==> src/rtl/vga_timing_pkg.sv <==
// rtl/vga_timing_pkg.sv - default 640x480@60 timing constants and sync-window helpers
package vga_timing_pkg;

    localparam int DEF_H_ACTIVE = 640;
    localparam int DEF_H_FP     = 16;
    localparam int DEF_H_SYNC   = 96;
    localparam int DEF_H_BP     = 48;
    localparam int DEF_V_ACTIVE = 480;
    localparam int DEF_V_FP     = 10;
    localparam int DEF_V_SYNC   = 2;
    localparam int DEF_V_BP     = 33;

    typedef struct packed {
        logic [31:0] lo;
        logic [31:0] hi;
    } sync_win_t;

    function automatic int timing_total(input int act, input int fp, input int sync, input int bp);
        return act + fp + sync + bp;
    endfunction

    // Sync pulse occupies the slots directly after the front porch, bounds inclusive.
    function automatic sync_win_t sync_window(input int act, input int fp, input int sync);
        sync_win_t w;
        w.lo = 32'(act + fp);
        w.hi = 32'(act + fp + sync - 1);
        return w;
    endfunction

endpackage

==> src/rtl/vga_axis_counter.sv <==
// rtl/vga_axis_counter.sv - enable-gated wrap counter with inclusive window decode of its next value
module vga_axis_counter #(
    parameter int MAX    = 799,
    parameter int CW     = 16,
    parameter int WIN_LO = 0,
    parameter int WIN_HI = 0
) (
    input  logic          clk,
    input  logic          reset,
    input  logic          en,
    output logic [CW-1:0] cnt,
    output logic [CW-1:0] nxt,
    output logic          wrap,
    output logic          win_nxt
);

    localparam logic [CW-1:0] MAX_C = CW'(MAX);
    localparam logic [CW-1:0] LO_C  = CW'(WIN_LO);
    localparam logic [CW-1:0] HI_C  = CW'(WIN_HI);

    always_comb begin
        wrap    = en && (cnt == MAX_C);
        nxt     = cnt;
        if (en) begin
            nxt = wrap ? '0 : cnt + CW'(1);
        end
        win_nxt = (nxt >= LO_C) && (nxt <= HI_C);
    end

    // Reset parks on MAX so the first enable lands on 0.
    always_ff @(posedge clk) begin
        if (reset) begin
            cnt <= MAX_C;
        end else begin
            cnt <= nxt;
        end
    end

endmodule

==> src/rtl/vga_timing_gen.sv <==
// rtl/vga_timing_gen.sv - raster timing generator; VGA_TIMING_FRAME_CNT_EN enables the frame counter
module vga_timing_gen
    import vga_timing_pkg::*;
#(
    parameter int   H_ACTIVE = DEF_H_ACTIVE,
    parameter int   H_FP     = DEF_H_FP,
    parameter int   H_SYNC   = DEF_H_SYNC,
    parameter int   H_BP     = DEF_H_BP,
    parameter int   V_ACTIVE = DEF_V_ACTIVE,
    parameter int   V_FP     = DEF_V_FP,
    parameter int   V_SYNC   = DEF_V_SYNC,
    parameter int   V_BP     = DEF_V_BP,
    parameter logic SYNC_POL = 1'b0,
    parameter int   CW       = 16,
    parameter int   FCW      = 8
) (
    input  logic           clkin,
    input  logic           reset,
    input  logic           pix_en,
    output logic [CW-1:0]  H,
    output logic [CW-1:0]  V,
    output logic           hsync,
    output logic           vsync,
    output logic           active,
    output logic           line_start,
    output logic           frame_start,
    output logic [FCW-1:0] frame_cnt
);

    localparam int        H_TOTAL = timing_total(H_ACTIVE, H_FP, H_SYNC, H_BP);
    localparam int        V_TOTAL = timing_total(V_ACTIVE, V_FP, V_SYNC, V_BP);
    localparam sync_win_t H_WIN   = sync_window(H_ACTIVE, H_FP, H_SYNC);
    localparam sync_win_t V_WIN   = sync_window(V_ACTIVE, V_FP, V_SYNC);
    localparam logic [CW-1:0] H_ACT_C = CW'(H_ACTIVE);
    localparam logic [CW-1:0] V_ACT_C = CW'(V_ACTIVE);

    if (H_TOTAL > 2**CW || V_TOTAL > 2**CW ||
        H_ACTIVE == 0 || H_FP == 0 || H_SYNC == 0 || H_BP == 0 ||
        V_ACTIVE == 0 || V_FP == 0 || V_SYNC == 0 || V_BP == 0) begin : g_bad_params
        $error("vga_timing_gen: invalid timing parameters");
    end

    logic [CW-1:0] h_nxt, v_nxt;
    logic          h_wrap, v_wrap, h_win, v_win;

    vga_axis_counter #(
        .MAX(H_TOTAL - 1), .CW(CW), .WIN_LO(int'(H_WIN.lo)), .WIN_HI(int'(H_WIN.hi))
    ) u_h_axis (
        .clk(clkin), .reset(reset), .en(pix_en),
        .cnt(H), .nxt(h_nxt), .wrap(h_wrap), .win_nxt(h_win)
    );

    vga_axis_counter #(
        .MAX(V_TOTAL - 1), .CW(CW), .WIN_LO(int'(V_WIN.lo)), .WIN_HI(int'(V_WIN.hi))
    ) u_v_axis (
        .clk(clkin), .reset(reset), .en(pix_en & h_wrap),
        .cnt(V), .nxt(v_nxt), .wrap(v_wrap), .win_nxt(v_win)
    );

    // Decoded from next-state H/V so the flags line up with the H/V they describe.
    always_ff @(posedge clkin) begin
        if (reset) begin
            hsync       <= ~SYNC_POL;
            vsync       <= ~SYNC_POL;
            active      <= 1'b0;
            line_start  <= 1'b0;
            frame_start <= 1'b0;
        end else if (pix_en) begin
            hsync       <= h_win ? SYNC_POL : ~SYNC_POL;
            vsync       <= v_win ? SYNC_POL : ~SYNC_POL;
            active      <= (h_nxt < H_ACT_C) && (v_nxt < V_ACT_C);
            line_start  <= h_wrap;
            frame_start <= v_wrap;
        end else begin
            line_start  <= 1'b0;
            frame_start <= 1'b0;
        end
    end

`ifdef VGA_TIMING_FRAME_CNT_EN
    logic [FCW-1:0] frame_cnt_q;

    always_ff @(posedge clkin) begin
        if (reset) begin
            frame_cnt_q <= '0;
        end else if (v_wrap) begin
            frame_cnt_q <= frame_cnt_q + FCW'(1);
        end
    end

    assign frame_cnt = frame_cnt_q;
`else
    assign frame_cnt = '0;
`endif

endmodule

==> config.mk <==
export PLATFORM = asap7
export DESIGN_NAME = vga_timing_gen
export DESIGN_NICKNAME = d
export VERILOG_FILES = /design/src/rtl/vga_timing_pkg.sv /design/src/rtl/vga_axis_counter.sv /design/src/rtl/vga_timing_gen.sv
export SDC_FILE = /design/constraint.sdc
export NUM_CORES = 1
export LEC_CHECK = 0
export BUFFER_PORTS_ARGS = -buffer_cell BUFx2_ASAP7_75t_R
export CAP_MARGIN = 20
export CORE_UTILIZATION = 60
export CORNER = TC
export CTS_CLUSTER_SIZE = 12
export DETAILED_ROUTE_END_ITERATION = 8
export PLACE_DENSITY = 0.87
export SETUP_SLACK_MARGIN = 50.0
export SLEW_MARGIN = 20
export SYNTH_ARGS = -nofsm -noshare
export SYNTH_HDL_FRONTEND = slang
export SYNTH_SLANG_ARGS = --single-unit
==> constraint.sdc <==
# times in ps, capacitances in fF
create_clock -name clkin -period 665 [get_ports clkin]
set_clock_uncertainty 5 [all_clocks]
set_input_delay 33.25 -clock clkin [delete_from_list [all_inputs] [get_ports clkin]]
set_output_delay 33.25 -clock clkin [all_outputs]
set_load 0.5 [all_outputs]
# Word-level counts from Yosys, hierarchy flattened
# Cells that the tools add are included.
# totals
ff_bits	37
output_inout_bits	45
in_bits	3
wordCells	31
# classes
addsub	2
n_eq_ne	2
reduce_logical	6
n_mux	6
magnitude_cmp	6
n_bitwise	2
# op_table
op	n
two-way mux 16 bit	4
adder 16 x 1 -> 16 bit, second input constant	2
equality test 16 x 10 -> 1 bit, second input constant	2
>= comparator 16 x 10 -> 1 bit, second input constant	1
>= comparator 16 x 9 -> 1 bit, second input constant	1
less-or-equal comparator 16 x 10 -> 1 bit, second input constant	1
less-or-equal comparator 16 x 9 -> 1 bit, second input constant	1
less-than comparator 16 x 10 -> 1 bit, second input constant	1
less-than comparator 16 x 9 -> 1 bit, second input constant	1
logical AND 1 bit	5
two-way mux 1 bit	2
OR reduction 2 bit	1
AND 1 bit	1
inverter 1 bit	1

# Depth between registers and ports, before layout
# Gate-level depths: netlist of run 1.
# depth
word_depth	9
ltp_mapped	10
depth_no_buf	8

# By module
# Synthesis of run 1 repeated with hierarchy kept, for this count alone.
# hier_totals
hier_cells	273
area_unflattened_um2	32.163
# by_module_without_submodules
mod	seq_area_each_um2	cells_per_inst	area_per_inst_um2	n_inst
vga_axis_counter (u_h_axis)	4.666	115	14.055	1
vga_axis_counter (u_v_axis)	4.666	116	13.720	1
vga_timing_gen	1.458	42	4.389	1

# Worst setup path before layout of run 1
# Ideal clock, no wire load.
# synth_timing
kind	reg-to-reg
from	register u_h_axis.cnt[2]
to	register active
path_buffers	1
arrival_time_ps	380.0
slack_ps	261.6
required_time_ps	641.6
period_less_slack_ps	403.4
setup_time_ps	18.4
stages_incl_launch_ff	10
cell_sequence	DFFHQNx1 > OR2x2 > OR4x2 > OR4x2 > OR5x1 > BUFx6f > NAND2x1 > AND4x1 > AND5x1 > OA21x2
# synth_between
elab_chain_cells	8
word_cells_on_any_way	12
cone_classes	1 x add/sub; 2 x order compare; 1 x eq/ne; 4 x mux; 1 x bitwise; 3 x reduce/logical
# synth_lines
element	line_no	rtl
start: declaration	vga_axis_counter.sv:11	output logic [CW-1:0] cnt,
start signal: assignment	vga_axis_counter.sv:35	cnt <= nxt;
parallel branches: the longest is 7 deep, another holds adder 16 x 1 -> 16 bit	--	
logical AND 1 bit *	vga_timing_gen.sv:71	active <= (h_nxt < H_ACT_C) && (v_nxt < V_ACT_C);
end signal: assignment	vga_timing_gen.sv:71	
end: declaration	vga_timing_gen.sv:24	output logic active,
# Every way passes the cells marked *.
# A chain may end at the register's enable or synchronous reset.

# Worst setup path after layout of run 1
# layout_timing
from	register u_v_axis.cnt[1]
to	register active
# layout_between
elab_chain_cells	6
word_cells_on_any_way	7
cone_classes	1 x add/sub; 1 x order compare; 1 x eq/ne; 2 x mux; 2 x reduce/logical
# layout_lines
element	line_no	rtl
start: declaration	vga_axis_counter.sv:11	
start signal: assignment	vga_axis_counter.sv:35	
parallel branches: the longest is 3 deep, another holds adder 16 x 1 -> 16 bit	--	
two-way mux 16 bit *	vga_axis_counter.sv:24	if (en) begin
less-than comparator 16 x 9 -> 1 bit *	vga_timing_gen.sv:71	
logical AND 1 bit *	vga_timing_gen.sv:71	
# Marked as above.

==> results.ini, run 1 <==
[detailed_routing]
avgViaCountPerCell = 6.66
antenna_left = 0
drtIter0Drc = 58
vias = 2238
routedWlPerCell_um = 1.62
detail_route.first_pass.iterations = 2
drc = 0
wirelength_um = 545

[status]
status = completed

[floorplanning]
die_height_um = 9.10
num_io_pins = 48
fp-row-count = 25
core_sq_um = 47.4
die_w_um = 9.10
initial_core_util_pct = 63.8
fp.dieArea_sq_um = 82.8

[sta]
fin_setup_tns_ps = 0
max_freq_ghz = 2.25
worstMarginPinSlew_ps = 220
hold_viol_final = 0
fin_crit_sh_pct = 66.7
period_minus_slack_ps = 444
fin_ws_ps = 221
setup_viol = 0
rsz0062_at_grt = false
maxSlewHeadroom_pct = 31.4
maxSlewViolCount = 0

[global_route]
grt.m3_usage_pct = 16.4
grt-ovfl-total = 0
first_global_vias = 2027
track_usage_pct = 8.61
grtUsagem2_pct = 18.8
top_usage_layer = M2
grt_max_degree = 30
grtUsagem4_pct = 4.00
grt_pass1_wl_um = 890

[pwr]
power_frac_comb_pct = 23.4
p_seq_share_pct = 47.0
p_per_area_mw_per_mm2 = 4780
p_leak_nw = 33.6
internal_power_mw = 0.117
power.switching_mw = 0.0483
clockPowerShare_pct = 29.6
switching_share_pct = 29.2
ir_drop_v = 0.00139

[cells_and_area]
fillers = 251
multi_input_comb_area_sq_um = 16.2
final_cell_mix = 45 x BUFx2, 40 x INVx1, 37 x DFFHQNx1, 17 x XNOR2x2, 13 x NAND2x1
area_delta_synth_final_pct = 14.4
drive_gt1_share_pct = 34.6
final_common_cell = BUFx2
regArea_sq_um = 10.8
antenna_cells = 0
nets = 288
final_cells = 336
final_core_util_pct = 73.0

[clocking]
cts_htree_levels = 2
postCtsSetupBuffers = 0
clk_pin_slew_ps = 37
cts_made_buffers = 5
cts_resized = 0
root_buffer = BUFx2
cts_hold_buf = 1
clockBufferDepth = 2
cts_tree = done
clock_latency_ps = 55
clock_sinks = 37

[place]
dpl_worst_slack_ps = 229
dp.cells = 327
place_congestion = 0.506
io_buffers = 39
dp.final_hpwl_um = 415

[logic_synthesis]
ys_warn_count = 1
yosysTopAreaCellShare_pct = 35.7
synthTopCellsByArea = DFFHQNx1 36%, XNOR2x2 9.0%, INVx1 5.8%
ys_seq_area_share_pct = 35.7
avgSynthCellArea_sq_um = 0.122
netlist_instances = 247
yosysTopAreaCell = DFFHQNx1
synth_area_sq_um = 30.2
ys_ff_latch = 37
synth_cell_types = 30

[worst_setup_path]
endpoint_kind = flop
critPathLaunch = u_v_axis.cnt[1]$_SDFF_PP0_
start_kind = flop
worstSetupPathType = reg2reg
rrSetupSlack_ps = 221
reg2reg_from = u_v_axis.cnt[1]$_SDFF_PP0_
required_ps = 702
cp_max_fo = 9
worstPathArrival_ps = 480

[worst_hold_path]
min_from = pix_en
hp-class = in2reg

[run]
maxCapViolations = 0

-- path summary, 6_finish.rpt --
path,depth (start not counted),to
min reg2reg,1,u_v_axis.cnt[8]$_SDFF_PP0_
min,3,u_h_axis.cnt[0]$_SDFF_PP1_
max reg2reg,8,active$_SDFFE_PP0P_
max,8,active$_SDFFE_PP0P_
-- sequential cells by signal, indices dropped and copies added, names as in the netlist --
signal and count:
active 1, hsync 1, u_v_axis.cnt 16, u_h_axis.cnt 16, vsync 1, line_start 1, frame_start 1
-- stage by stage --
step,power [mW],area (sq um),hold WS [ps]
after floorplan,0.112,30.5,45.0
after global routing,0.170,34.6,2.33
after detailed placement,0.119,33.5,59.2
after global placement,0.119,33.5,57.8
after CTS,0.165,34.6,5.61
final,0.165,34.6,6.16
-- layer usage --
metal  wire length [um]  share of wire, %
M4                   64                12
M5                   20               3.7
M3                  250                46
M2                  209                38
M6                    0                 0
M7                    0                 0
-- synth_stat cells (all sizes together) --
cell     n
INV     42
DFFHQN  37
XNOR2   17
BUF     16
AND2    13
NAND2   13
OR4     13
AND3    12
OR5     12
NOR2    11
AO21    10
OAI21   10
OR3     10
OA21     6
OR2      6
AOI21    4
AND4     3
AND5     3
NAND3    3
OA211    2
AO221    1
NOR3     1
TIELO    1
XOR2     1
-- power by group through the flow --
stage	clock network [mW]	registers, mW	logic (mW)
after floorplan	0	0.0796	0.0324
after global placement	0	0.0806	0.0381
after detailed placement	0	0.0806	0.0384
after CTS	0.0493	0.0776	0.0386
after global routing	0.0514	0.0780	0.0404
final	0.0490	0.0777	0.0387
-- worst max-delay path: stages, from the launching register on --
cell and delay, ps:
DFFHQNx1 79, OR5x1 60, OR2x2 30, OR4x2 53, OR5x1 81, NAND2x1 27
AND4x1 31, AND5x1 41, OA21x2 22
-- area by class of cell --
class,instances,share of cell area (%)
Clock buffer,7,2.66
Clock inverter,1,0.211
Inverter,42,5.40
Multi-Input combinational cell,151,46.9
Sequential cell,37,31.2
Tap cell,50,4.22
Tie cell,8,1.01
Timing Repair Buffer,40,8.43
-- cell families (layout without fill, tap and decap cells) --
group	after synthesis	count (layout)	synth area share, %
simple gates	100	100	32.4
compound gates	33	33	11.6
xor+xnor	18	18	9.55
flops	37	37	35.7
other cells	1	8	0.145
buf+inv	58	90	10.6
No activity file was read; power rests on OpenSTA's default activity.
==> run 2: changes to the inputs <==
- ABC_AREA: unset -> 1
- CORE_UTILIZATION: 60 -> 53
- PLACE_DENSITY: 0.87 -> 0.79
- clock period: 665 -> 400 ps (I/O delays scaled with it)
==> run 2 against run 1 <==
Net effect: count of clock-buffer cells in the layout rose by 1; critical endpoint is now hsync$_SDFFE_PP1P_; first-iteration DRC count fell by 19%; via count rose by 30%; largest cell class unchanged; total power rose by 94%; synthesized area rose by 38%; register-to-register slack got worse by 160 ps; die area rose by 43%; clock power rose by 53%.
==> results.ini, run 2 <==
[worst_setup_path]
endpoint_kind = flop
endpoint = hsync$_SDFFE_PP1P_
required_ps = 436
rrSetupSlack_ps = 60
cp.depth = 11
crit_slowest_cell = DFFHQNx1
rr_worst_depth = 11
worstPathArrival_ps = 376
max_stage_delay_ps = 69
cpLargestDelayFamily = simple AND/OR/NAND/NOR gates
reg2reg_from = u_h_axis.cnt[0]$_SDFF_PP1_
path_cells = NOR2x2 -> NAND2x2 -> NOR2x2 -> BUFx3 -> NAND2x1 -> NOR2x1 -> XOR2x2 -> OR3x1 -> NAND3x1 -> AOI21x1 -> OAI21x1
path_buf_inv = 1
worstSetupPathType = reg2reg
r2r_end = hsync$_SDFFE_PP1P_
cp_max_fo = 7
crit_path_frequent_cell = NOR2x2
critPathLaunch = u_h_axis.cnt[0]$_SDFF_PP1_
start_kind = flop

[sta]
fin_hold_ws_ps = 7.45
setup_viol = 0
period_minus_slack_ps = 340
maxSlewViolCount = 0
fin_crit_sh_pct = 85.1
maxSlewHeadroom_pct = 64.4
hold_viol_final = 0
fin_setup_tns_ps = 0
worstMarginPinSlew_ps = 114
fin_ws_ps = 59.8
rsz0062_at_grt = false
max_freq_ghz = 2.94

[global_route]
grt_pass1_wl_um = 1280
grt-ovfl-total = 0
grt_max_degree = 21
track_usage_pct = 8.33
first_global_vias = 2775

[detailed_routing]
detail_route.first_pass.iterations = 2
vias = 2911
avgViaCountPerCell = 6.18
wirelength_um = 799
antenna_left = 0
drtIter0Drc = 47
routedWlPerCell_um = 1.70
drc = 0

[cells_and_area]
final_cell_mix = 46 x NOR2x1, 46 x BUFx2, 44 x INVx1, 36 x NAND2x1, 32 x DFFHQNx1
fillers = 417
drive_gt1_share_pct = 38.6
antenna_cells = 0
largestRegisters = u_h_axis.cnt x16, u_v_axis.cnt x16
area_delta_synth_final_pct = 15.8
final_cell_area_sq_um = 48.3
nets = 409

[logic_synthesis]
ys_async_sr_fraction_pct = 0
synth_area_sq_um = 41.7
ys.flop_type = DFFHQNx1
ys_seq_area_share_pct = 25.9
synth_xor_area_share_pct = 6.57
ys_warn_count = 1
synthTopCellsByArea = DFFHQNx1 26%, NOR2x1 9.6%, NAND2x1 8.0%
synthTopCellsByCount = 46 x NOR2x1, 44 x INVx1, 38 x NAND2x1
ys_ff_latch = 37
avgSynthCellArea_sq_um = 0.120
synth_cell_types = 31
synth_compound_area_share_pct = 9.43
netlist_instances = 349
yosysTopAreaCell = DFFHQNx1
yosysTopAreaCellShare_pct = 25.9
synth_adder_area_share_pct = 0
synthSimpleGateAreaFrac_pct = 48.8
synth_comb_area_leader = simple AND/OR/NAND/NOR gates
synth_most_common_cell = NOR2x1

[floorplanning]
num_io_pins = 48
fp-row-count = 32
die_height_um = 10.9
initial_core_util_pct = 54.9
fp.dieArea_sq_um = 118
core_sq_um = 76.0
die_w_um = 10.9

[clocking]
cts_made_buffers = 5
cts_htree_levels = 2
clockBufferDepth = 2
clk_pin_slew_ps = 38
cts_tree = done
clock_latency_ps = 55
root_buffer = BUFx2
clock_sinks = 37

[pwr]
ir_drop_v = 0.00207
p_per_area_mw_per_mm2 = 6660
p_leak_nw = 45.7

[place]
place_congestion = 0.581
placed_area_sq_um = 45.8
dpl_worst_slack_ps = 49.1
dp.final_hpwl_um = 643
io_buffers = 39

[worst_hold_path]
hold_depth = 2
min_from = reset
hp-class = in2reg

[run]
maxCapViolations = 0

[status]
status = completed

## run 2: cell types whose count changed after synthesis, sizes merged, moves of 9 or more
cell,previous run,this run
NAND3,3,12
OR5,12,0
NOR3,1,18
NAND2,13,50
INV,42,55
XNOR2,17,0
NOR2,11,57
AND2,13,23
OR4,13,0
XOR2,1,17
## run 2: metal layers
layer  routed length, um  track usage [%]  vias up
M7                     0                0        -
M4                    56             2.27       30
M5                    16             1.77        0
M1                     -                -     1179
M3                   428             18.4      141
M2                   297             17.6     1561
M6                     0                0        0
## run 2: what timing repair did
item                                    CTS  global route
pin swaps                                 0             7
setup buffers                             0            14
hold endpoints to repair                  0             1
hold buffers                              0             1
resized for setup                         1             7
endpoints found under the setup margin    2             3
## run 2: kinds of logic (layout without fill, tap and decap cells)
| group | count (synthesis) | in the layout |
|---|---|---|
| xor gates and xnor gates | 17 | 17 |
| and+or+nand+nor | 190 | 190 |
| AOI/OAI and AO/OA | 35 | 35 |
| DFF | 37 | 37 |
| buffers and inverters | 69 | 120 |
| other | 1 | 8 |
## run 2: cell type report
type                    count  area [sq um]  share of cell area, %
repair buffers             57          4.40                   9.12
flip-flops and latches     37          10.9                   22.5
clock buffers               8         0.846                   1.75
tie cells                   8         0.350                  0.724
inverters                  55          2.68                   5.55
multi-input cells         242          27.3                   56.5
well taps                  64          1.87                   3.86
## run 2: power breakdown
group | leakage, nW | switching (mW) | total (mW) | internal [mW]
clock network | 1.02 | 0.0389 | 0.0749 | 0.0360
logic | 36.3 | 0.0702 | 0.118 | 0.0476
registers | 8.38 | 0.00911 | 0.129 | 0.120
## run 2: how the worst min path moves through the flow
stage / end / slack [ps]
2_1_floorplan: hsync$_SDFFE_PP1P_ / 31
3_3_place_gp: hsync$_SDFFE_PP1P_ / 63
3_5_place_dp: hsync$_SDFFE_PP1P_ / 63
4_1_cts: hsync$_SDFFE_PP1P_ / 2
5_1_grt: active$_SDFFE_PP0P_ / 8
6_report: active$_SDFFE_PP0P_ / 7
## run 2: through the flow
stage / power (mW) / cells / utilization (%)
3_3_place_gp: 0.243 / 448 / 60.3
2_1_floorplan: 0.230 / 356 / -
3_5_place_dp: 0.245 / 448 / 60.3
4_1_cts: 0.316 / 456 / 61.6
5_1_grt: 0.331 / 471 / 63.5
6_report: 0.322 / 471 / 63.5
